===== config.mk =====
export PLATFORM = asap7
export DESIGN_NAME = random_delay_timer
export DESIGN_NICKNAME = d
export VERILOG_FILES = /design/src/rtl/random_delay_timer_pkg.sv /design/src/rtl/tick_prescaler.sv /design/src/rtl/random_delay_timer.sv
export SDC_FILE = /design/constraint.sdc
export NUM_CORES = 1
export LEC_CHECK = 0
export ABC_AREA = 1
export BUFFER_PORTS_ARGS = -buffer_cell BUFx2_ASAP7_75t_R
export CELL_PAD_IN_SITES_DETAIL_PLACEMENT = 0
export CELL_PAD_IN_SITES_GLOBAL_PLACEMENT = 1
export CORE_MARGIN = 1
export CORE_UTILIZATION = 49
export CORNER = TC
export CTS_BUF_LIST = BUFx16f_ASAP7_75t_R
export DETAILED_ROUTE_END_ITERATION = 12
export HOLD_SLACK_MARGIN = 15.0
export PLACE_DENSITY = 0.81
export REMOVE_ABC_BUFFERS = 1
export SLEW_MARGIN = 10
export SYNTH_ARGS = -nofsm -noshare
export SYNTH_HDL_FRONTEND = slang
export SYNTH_SLANG_ARGS = --single-unit
export TNS_END_PERCENT = 10

===== constraint.sdc =====
# times in ps, capacitances in fF
create_clock -name clock -period 390 [get_ports clock]
set_input_delay 58.5 -clock clock [delete_from_list [all_inputs] [get_ports clock]]
set_output_delay 58.5 -clock clock [all_outputs]
set_load 0.5 [all_outputs]

===== src/rtl/random_delay_timer_pkg.sv =====
// Shared definitions for random_delay_timer: FSM state encoding, default
// parameter values and the random-number-to-delay conversion.
package random_delay_timer_pkg;

  typedef enum logic [1:0] {
    StIdle  = 2'd0,
    StCount = 2'd1,
    StDone  = 2'd2
  } state_e;

  localparam int unsigned DefTickDiv   = 50000;
  localparam int unsigned DefBaseTicks = 500;
  localparam int unsigned DefStepTicks = 100;
  localparam int unsigned DefCntW      = 12;

  // Wait length in ticks for a given 4-bit random value.
  function automatic int unsigned calc_delay(int unsigned base, int unsigned step,
                                             logic [3:0] rnd);
    return base + 32'(rnd) * step;
  endfunction

endpackage


===== src/rtl/tick_prescaler.sv =====
// Divides the clock into ticks: counts 0..TICK_DIV-1 while enabled and
// flags the wrap cycle with a one-cycle tick.
module tick_prescaler #(
  parameter int unsigned TICK_DIV = 4
) (
  input  logic clock,
  input  logic reset,
  input  logic clear,
  input  logic enable,
  output logic tick
);

  localparam int unsigned PW = (TICK_DIV > 1) ? $clog2(TICK_DIV) : 1;
  localparam logic [PW-1:0] Last = PW'(TICK_DIV - 1);

  logic [PW-1:0] cnt_q;

  assign tick = enable && !clear && (cnt_q == Last);

  always_ff @(posedge clock or negedge reset) begin
    if (!reset) begin
      cnt_q <= '0;
    end else if (clear) begin
      cnt_q <= '0;
    end else if (enable) begin
      cnt_q <= tick ? '0 : cnt_q + PW'(1);
    end
  end

endmodule


===== src/rtl/random_delay_timer.sv =====
// Pseudo-random wait timer: samples a 4-bit random value on start, waits
// BASE_TICKS + value*STEP_TICKS ticks and then pulses timeUp for one cycle.
module random_delay_timer
  import random_delay_timer_pkg::*;
#(
  parameter int unsigned TICK_DIV   = DefTickDiv,
  parameter int unsigned BASE_TICKS = DefBaseTicks,
  parameter int unsigned STEP_TICKS = DefStepTicks,
  parameter int unsigned CNT_W      = DefCntW
) (
  input  logic       clock,
  input  logic       reset,
  input  logic       start,
  input  logic       cancel,
  input  logic [3:0] randomNumber,
  output logic       busy,
  output logic       timeUp,
  output logic [3:0] capturedValue
);

  state_e           state_q;
  logic [CNT_W-1:0] cnt_q;
  logic             busy_q;
  logic             time_up_q;
  logic [3:0]       captured_q;
  logic             tick;
  logic             pre_clear;
  logic             pre_enable;

  // Prescaler only runs while counting; it is held clear everywhere else,
  // so a freshly accepted start always begins from a zero phase.
  assign pre_enable = (state_q == StCount);
  assign pre_clear  = (state_q != StCount) || cancel;

  tick_prescaler #(
    .TICK_DIV(TICK_DIV)
  ) u_tick_prescaler (
    .clock (clock),
    .reset (reset),
    .clear (pre_clear),
    .enable(pre_enable),
    .tick  (tick)
  );

  always_ff @(posedge clock or negedge reset) begin
    if (!reset) begin
      state_q    <= StIdle;
      cnt_q      <= '0;
      busy_q     <= 1'b0;
      time_up_q  <= 1'b0;
      captured_q <= '0;
    end else begin
      time_up_q <= 1'b0;
      case (state_q)
        StCount: begin
          if (cancel) begin
            state_q <= StIdle;
            cnt_q   <= '0;
            busy_q  <= 1'b0;
          end else if (cnt_q == '0) begin
            // Zero-length delay: expire on the first edge, no prescaling.
            state_q   <= StDone;
            time_up_q <= 1'b1;
          end else if (tick) begin
            cnt_q <= cnt_q - CNT_W'(1);
            if (cnt_q == CNT_W'(1)) begin
              state_q   <= StDone;
              time_up_q <= 1'b1;
            end
          end
        end
        StDone: begin
          state_q <= StIdle;
          busy_q  <= 1'b0;
        end
        default: begin
          // Idle; the unused encoding also lands here.
          state_q <= StIdle;
          if (start && !cancel) begin
            state_q    <= StCount;
            captured_q <= randomNumber;
            cnt_q      <= CNT_W'(calc_delay(BASE_TICKS, STEP_TICKS, randomNumber));
            busy_q     <= 1'b1;
          end
        end
      endcase
    end
  end

  assign busy          = busy_q;
  assign timeUp        = time_up_q;
  assign capturedValue = captured_q;

endmodule

==> results of run 1 <==
layout make-up:
cell class              instances  area, um^2
repair buffers                 16        1.21
inverters                      41        1.82
flip-flops and latches         36        13.6
well taps                      62        1.81
tie cells                      36        1.57
clock inverters                 3       0.219
fillers                       399        29.6
clock buffers                   5        1.60
multi-input cells             182        19.1
per-layer routing:
metal  vias up  routed length, um  share of wire [%]
M7           -                  0                  0
M6           0                  0                  0
M5           0                 10                1.7
M4          12                 38                6.5
M3          84                316                 54
M2        1285                221                 38
M1         930                  -                  -
through the flow:
stage / instance area (um^2) / hold slack, ps / power, mW / cells
final: 41.0 / 46.6 / 0.389 / 381
after global routing: 41.0 / 52.3 / 0.403 / 381
after CTS: 41.0 / 50.5 / 0.391 / 381
after detailed placement: 39.1 / 62.5 / 0.251 / 373
after global placement: 39.1 / 61.7 / 0.250 / 373
after floorplan: 36.1 / 37.3 / 0.229 / 295
registers in the layout, indices dropped and copies added, names as in the netlist:
name,flops
cnt_q,12
state_q,2
timeUp,1
u_tick_prescaler.cnt_q,16
busy,1
capturedValue,4
cells by family (layout without fill, tap and decap cells):
logic type,Yosys count,in the layout,share of synthesized area (%)
simple gates,103,103,28.4
compound gates,70,70,21.9
buf+inv,47,65,6.65
flops,36,36,38.9
xor+xnor,9,9,4.11
other cells,1,36,0.125
worst max-delay path: stages (launching register included):
cell and delay, ps:
DFFASRHQNx1 69, NAND2x2 38, NOR2x2 40, INVx2 34, AOI21x1 24, NOR2x2 38, INVx1 44, OAI21x1 21
cell usage in the layout (no fill, tap or decap), types with 5 or more instances in the layout:
master	count
AOI21x1	13
NAND3x1	7
AND2x2	11
INVx1	39
NAND2x1	26
XOR2x2	8
TIEHIx1	36
AND3x1	14
AO21x1	18
OA21x2	7
OR3x1	7
OAI21x1	27
NOR2x1	27
BUFx16f	5
DFFASRHQNx1	36
BUFx2	13
report_power, final:
part | switching (mW) | leakage (nW) | total (mW) | internal, mW
Sequential | 0.0169 | 5.53 | 0.115 | 0.0979
Combinational | 0.0809 | 18.1 | 0.134 | 0.0530
Clock | 0.0494 | 2.79 | 0.141 | 0.0913
worst max path at each step:
stage,cells after the start,to
finish,7,cnt_q[7]
floorplan,7,cnt_q[11]
global route,7,cnt_q[7]
CTS,7,cnt_q[7]
global placement,7,cnt_q[6]
detailed placement,7,cnt_q[7]
==> run_results.csv, run 1 <==
group,metric,value,unit
status,outcome,"finished clean",
floorplanning,rows,31,
detailed_routing,drtPass1Iterations,3,
pwr,p_per_area,9510,nW/um^2
synthesis,synth-main-ff-cell,"DFFASRHQNx1",
final_layout,drive_gt1_share,18.2,%
pwr,p_leak,26.4,nW
sta,setup_tns,0,ps
critical_path,path_max_fanout,12,
place,place_hpwl,455,um
synthesis,ys_seq_elements,36,
detailed_routing,post-route-drc-count,0,
cts,clock_sinks,36,
global_route,use_m3,15.9,%
sta,period_minus_slack,333,ps
sta,period_share,85.4,%
detailed_routing,wl_per_cell,1.54,um
critical_path,r2r_setup_slack,57,ps
floorplanning,io_pins,14,
critical_path,regToRegEndpoint,"cnt_q[7]",
synthesis,synth_area,35.1,um^2
synthesis,yosys.cell_count.top_type,"INVx1",
cts,cts_setup_buffers,0,
place,place.port_buffers,13,
cts,cts_tree,"done",
sta,relSlewSlack,51.2,%
cts,clockBufferDepth,2,
sta,finalSetupViolations,0,
critical_path,start_kind,"flip-flop",
sta,grt_setup_unrepaired,"false",
sta,slew_violations,0,
sta,finalClockSkew,2.26,ps
synthesis,synth.distinct_cells,27,
critical_path,critPathRequiredTime,408,ps
global_route,grt-ovfl-total,0,
synthesis,yosysTopAreaCell,"DFFASRHQNx1",
cts,clk_latency,40,ps
synthesis,ys_top_cells_by_area,"DFFASRHQNx1 (39%), OAI21x1 (9.0%), NOR2x1 (6.7%), NAND2x1 (6.5%), INVx1 (4.9%)",
cts,root_buffer,"BUFx16f",
critical_path,arrival,351,ps
cts,clk_pin_slew_worst_paths,11,ps
detailed_routing,num_vias,2311,
floorplanning,initial_utilization,49.8,%
global_route,gr-usage-m4,2.06,%
critical_path,reg2regPathDepth,7,
cts,cts_made_buffers,5,
place,place_ws,55.1,ps
global_route,grt_max_degree,37,
floorplanning,die_area,109,um^2
synthesis,synth_top_area_share,38.9,%
cts,htreeDepth,2,
sta,timing.fmax,3000,MHz
detailed_routing,ant_nets,0,
detailed_routing,wirelength,587,um
sta,hold_viol,0,
floorplanning,die_x,10.5,um
detailed_routing,vias_per_cell,6.07,
synthesis,ys_async_sr_fraction,100,%
detailed_routing,drt_iter0_drc,68,
sta,fin_ws,56.8,ps
pwr,ir_drop,2.92,mV
global_route,grt_pass1_wl,1.05,mm
final_layout,nets,326,
floorplanning,core,70.5,um^2
synthesis,ys_seq_area_share,38.9,%
floorplanning,die_h,10.5,um
synthesis,yosys-top-cells-count,"INVx1 (39), DFFASRHQNx1 (36), NOR2x1 (27), OAI21x1 (27), NAND2x1 (26)",
global_route,top_usage_layer,"M2",
critical_path,crit_path_end_kind,"flip-flop",
critical_path,worstSetupPathType,"reg2reg",
sta,worstMarginPinSlew,156,ps
synthesis,synth_warnings,1,
synthesis,syn_area_per_cell,0.132,um^2
cts,ctsResizeCount,0,
global_route,track_usage,7.27,%
hold_path,hold_class,"in2async",
critical_path,r2r_start,"state_q[1]",
final_layout,area_growth,16.7,%
synthesis,synth_cells,266,
critical_path,cp-startpoint,"state_q[1]",
cts,cts_hold_buf,0,
place,gp_congestion,0.527,
run,drv_cap,0,
final_layout,finish.utilization,58.1,%
final_layout,antenna_cells,0,
global_route,grt_util_m2,16.0,%
global_route,grt_pass1_vias,2310,
(Power assumes the default switching activity.)
==> run 2: changes to the inputs <==
TNS_END_PERCENT = 20   (was 10)
clock period = 350 ps   (was 390 ps; I/O delays follow)
==> run 2 against run 1 <==
  * Flip-flop and latch count unchanged
  * Clock power increased by 11%
  * Die area unchanged
  * Register-to-register slack got worse by 15 ps
  * Clock-buffer cell count unchanged
  * Non-clock buffer count increased by 3
  * Fmax increased by 7.9%
  * Sequential share of layout area decreased by 0.21 points
  * Combinational power increased by 13%
  * Critical path type unchanged
==> run_results.csv, run 2 (same netlist as run 1, synthesis figures left out) <==
group,metric,value,unit
sta,period_minus_slack,309,ps
critical_path,cpMostUsedCell,"AOI21x1",
global_route,grt-ovfl-total,0,
sta,finalClockSkew,2.48,ps
cts,clock_sinks,36,
place,place_ws,40.2,ps
cts,clk_pin_slew_worst_paths,11,ps
pwr,seqPwrFrac,29.1,%
floorplanning,rows,31,
final_layout,postLayoutCellArea,41.2,um^2
floorplanning,core,70.5,um^2
critical_path,r2r_setup_slack,41,ps
global_route,grt_pass1_vias,2273,
critical_path,crit_path_end_kind,"flip-flop",
detailed_routing,ant_nets,0,
sta,timing.fmax,3240,MHz
pwr,p_per_area,10600,nW/um^2
cts,ctsResizeCount,0,
detailed_routing,vias_per_cell,6.07,
floorplanning,initial_utilization,49.8,%
critical_path,start_kind,"flip-flop",
sta,period_share,88.2,%
pwr,clockPowerShare,35.9,%
pwr,p_comb_share,35.0,%
critical_path,worstSetupPathType,"reg2reg",
cts,cts_hold_buf,0,
run,drv_cap,0,
detailed_routing,wirelength,570,um
floorplanning,die_x,10.5,um
final_layout,final_cell_mix,"INVx1 (39), DFFASRHQNx1 (36), TIEHIx1 (36)",
sta,hold_viol,0,
detailed_routing,post-route-drc-count,0,
cts,root_buffer,"BUFx16f",
global_route,grt_pass1_wl,986,um
global_route,track_usage,6.86,%
sta,worstMarginPinSlew,155,ps
place,gp_congestion,0.538,
pwr,p_int,0.272,mW
detailed_routing,drtPass1Iterations,2,
place,place.port_buffers,13,
final_layout,drive_gt1_share,18.9,%
status,outcome,"finished clean",
cts,htreeDepth,2,
detailed_routing,drt_iter0_drc,71,
floorplanning,die_area,109,um^2
pwr,ir_drop,3.72,mV
pwr,switching_share,37.4,%
global_route,grt_max_degree,37,
critical_path,arrival,329,ps
sta,finalSetupViolations,0,
detailed_routing,num_vias,2331,
final_layout,regMostFlops,"u_tick_prescaler.cnt_q",
hold_path,hold_class,"in2async",
final_layout,antenna_cells,0,
final_layout,largest_reg_flops,16,
final_layout,nets,329,
critical_path,crit_path_max_incr_delay,77,ps
critical_path,worstPathCellList,"NAND2x1, NOR2x2, NAND3x1, AOI21x1, BUFx3, INVx1, AOI21x1, AOI21x1",
final_layout,area_growth,17.4,%
detailed_routing,wl_per_cell,1.48,um
place,post_dp_cell_area,39.4,um^2
critical_path,r2r_start,"cnt_q[0]",
floorplanning,die_h,10.5,um
cts,clk_latency,40,ps
floorplanning,io_pins,14,
cts,cts_tree,"done",
pwr,p_leak,26.8,nW
critical_path,path_max_fanout,8,
final_layout,final_common_cell,"INVx1",
critical_path,crit_family,"simple AND/OR/NAND/NOR gates",
pwr,p_sw,0.163,mW
final_layout,fill_cells,396,
sta,slew_violations,0,
cts,clockBufferDepth,2,
sta,relSlewSlack,51.7,%
cts,cts_made_buffers,5,
sta,fin_ws,41.3,ps
place,place_hpwl,444,um
critical_path,cp-startpoint,"cnt_q[0]",
cts,cts_setup_buffers,0,
critical_path,crit_slowest_cell,"DFFASRHQNx1",
critical_path,critPathRequiredTime,370,ps
sta,grt_setup_unrepaired,"false",
critical_path,worst-path-buf-inv,2,
-- run 2: path summary, 6_finish.rpt --
check	cells after the start	end
worst max register to register	8	cnt_q[9]
max in group asynchronous	1	cnt_q[3]
min in group clock	2	capturedValue[3]
worst min register to register	1	cnt_q[3]
worst min-delay path	1	u_tick_prescaler.cnt_q[1]
worst max-delay path	8	cnt_q[9]
-- run 2: routing by layer --
metal  up-vias  routed length (um)  track usage (%)
M5           0                  12             1.64
M1         936                   -                -
M2        1322                 227             14.9
M7           -                   0                0
M6           0                   0                0
M4          13                  28             1.65
M3          60                 301             14.9
-- run 2: area by class of cell --
class	count	area [um^2]	share of cell area, %
multi-input cells	182	19.1	46.3
flip-flops and latches	36	13.6	33.1
inverters	41	1.82	4.42
well taps	62	1.81	4.39
clock buffers	5	1.60	3.89
tie cells	36	1.57	3.82
repair buffers	19	1.47	3.57
clock inverters	3	0.219	0.531
-- run 2: metrics by stage --
step / hold WS [ps] / std cells / power [mW] / TNS [ps] / util, %
6_report: 40.8 / 384 / 0.435 / 0 / 58.5
5_1_grt: 45.3 / 384 / 0.451 / 0 / 58.5
4_1_cts: 43.5 / 384 / 0.438 / 0 / 58.5
3_5_place_dp: 62.5 / 376 / 0.282 / 0 / 55.9
3_3_place_gp: 62.5 / 376 / 0.281 / 0 / 55.9
2_1_floorplan: 31.3 / 295 / 0.255 / -120 / -
-- run 2: power groups by stage --
| stage | combinational, mW | clock (mW) | sequential [mW] |
|---|---|---|---|
| after global routing | 0.161 | 0.162 | 0.128 |
| after CTS | 0.154 | 0.157 | 0.127 |
| after detailed placement | 0.153 | 0 | 0.129 |
| after floorplan | 0.127 | 0 | 0.127 |
| after global placement | 0.153 | 0 | 0.128 |
| final | 0.152 | 0.156 | 0.127 |
==> run 3: changes to the inputs <==
MAX_ROUTING_LAYER = M5   (was unset)
==> run 3 against run 2 <==
  * Die area is the same
  * Register-to-register slack is essentially flat
  * Via count shrank 2.7%
  * Final cell count is the same
  * Routed wire length grew 0.18%
  * Flip-flop and latch count is the same
  * Clock-buffer cell count is the same
  * First-iteration DRC count shrank 32%
  * Setup slack gained 1.0 ps
  * Sequential share of layout area is essentially flat
  * Combinational power is essentially flat
  * Fmax grew 0.33%
  * Critical path type unchanged
==> run_results.csv, run 3 (same netlist as run 1, synthesis figures left out) <==
group,metric,value,unit
sta,period_minus_slack,308,ps
global_route,grt_pass1_wl,986,um
floorplanning,die_area,109,um^2
status,outcome,"finished clean",
floorplanning,core,70.5,um^2
global_route,track_usage,9.02,%
pwr,ir_drop,3.32,mV
pwr,power,0.434,mW
global_route,grt_pass1_vias,2207,
critical_path,crit_path_end_kind,"flip-flop",
sta,grt_setup_unrepaired,"false",
final_layout,fill_cells,404,
sta,timing.fmax,3250,MHz
final_layout,area_growth,17.4,%
final_layout,antenna_cells,0,
sta,period_share,87.9,%
hold_path,hold_class,"in2async",
place,place_hpwl,449,um
final_layout,final_common_cell,"INVx1",
floorplanning,rows,31,
sta,relSlewSlack,51.8,%
sta,slew_violations,0,
cts,clock_sinks,36,
critical_path,arrival,327,ps
pwr,p_leak,26.8,nW
critical_path,worstSetupPathType,"reg2reg",
detailed_routing,wl_per_cell,1.49,um
final_layout,drive_gt1_share,18.9,%
floorplanning,io_pins,14,
global_route,grt-ovfl-total,0,
sta,hold_viol,0,
cts,cts_made_buffers,5,
cts,htreeDepth,2,
sta,finalSetupViolations,0,
final_layout,finish.utilization,58.4,%
critical_path,critPathRequiredTime,369,ps
final_layout,regArea,13.6,um^2
critical_path,path_max_fanout,8,
floorplanning,die_x,10.5,um
final_layout,final_cell_mix,"INVx1 (39), DFFASRHQNx1 (36), TIEHIx1 (36)",
cts,cts_hold_buf,0,
cts,ctsResizeCount,0,
place,place.port_buffers,13,
final_layout,postLayoutCellArea,41.2,um^2
place,gp_congestion,0.547,
cts,root_buffer,"BUFx16f",
sta,worstMarginPinSlew,154,ps
place,post_dp_cell_area,39.4,um^2
detailed_routing,num_vias,2269,
global_route,grt_max_degree,37,
detailed_routing,ant_nets,0,
pwr,p_per_area,10500,nW/um^2
cts,clockBufferDepth,2,
detailed_routing,vias_per_cell,5.91,
detailed_routing,wirelength,571,um
detailed_routing,drtPass1Iterations,2,
final_layout,multi_input_area,19.1,um^2
floorplanning,initial_utilization,49.8,%
floorplanning,die_h,10.5,um
cts,clk_pin_slew_worst_paths,10,ps
critical_path,start_kind,"flip-flop",
cts,cts_setup_buffers,0,
detailed_routing,post-route-drc-count,0,
final_layout,nets,329,
cts,clk_latency,40,ps
run,drv_cap,0,
final_layout,largest_reg_flops,16,
final_layout,regMostFlops,"u_tick_prescaler.cnt_q",
sta,finalClockSkew,2.87,ps
detailed_routing,drt_iter0_drc,48,
cts,cts_tree,"done",
==> run 3: cell count changes in the layout (fill, tap and decap cells not counted) <==
cell,before,now
INVx4,1,0
INVx2,3,4
==> run 3: cell type report <==
cell class / count / share of cell area (%)
Timing Repair Buffer: 19 / 3.58
Sequential cell: 36 / 33.1
Tap cell: 62 / 4.39
Multi-Input combinational cell: 182 / 46.3
Clock buffer: 5 / 3.89
Tie cell: 36 / 3.82
Clock inverter: 3 / 0.460
Inverter: 41 / 4.42
==> run 3: worst max-delay path: stages (launching register included) <==
cell and delay (ps):
DFFASRHQNx1 76, NAND2x1 39, NOR2x2 34, NAND3x1 32
AOI21x1 21, BUFx3 34, INVx1 20, AOI21x1 15
AOI21x1 14
==> run 3: metrics by stage <==
step / worst slack (ps) / std cells / hold WS (ps) / setup TNS (ps)
floorplan: -23.9 / 295 / 31.3 / -120
global placement: 47.0 / 376 / 62.4 / 0
detailed placement: 39.7 / 376 / 62.9 / 0
CTS: 41.5 / 384 / 44.3 / 0
global route: 31.9 / 384 / 46.0 / 0
finish: 42.3 / 384 / 42.5 / 0
==> run 3: path summary, 6_finish.rpt <==
path,startpoint,end,slack (ps),cells after the start
min reg2reg,cnt_q[3],cnt_q[3],62,1
min in group clock,randomNumber[3],capturedValue[3],49,2
min,reset,u_tick_prescaler.cnt_q[1],43,1
max reg2reg,cnt_q[0],cnt_q[9],42,8
max in group asynchronous,reset,cnt_q[5],279,1
max,cnt_q[0],cnt_q[9],42,8
==> run 3: per-layer routing <==
metal	routed length (um)	global-route usage [%]	vias up	share of wire (%)
M1	-	-	936	-
M2	228	14.9	1254	40
M3	308	15.3	63	54
M4	22	1.62	16	3.9
M5	11	1.61	0	1.9
M6	0	-	0	0
M7	0	-	-	0
==> run 3: power breakdown <==
| group | internal, mW | switching, mW | leakage, nW |
|---|---|---|---|
| clock | 0.101 | 0.0526 | 2.74 |
| combinational | 0.0617 | 0.0917 | 18.5 |
| sequential | 0.109 | 0.0176 | 5.53 |
| total | 0.272 | 0.162 | 26.8 |
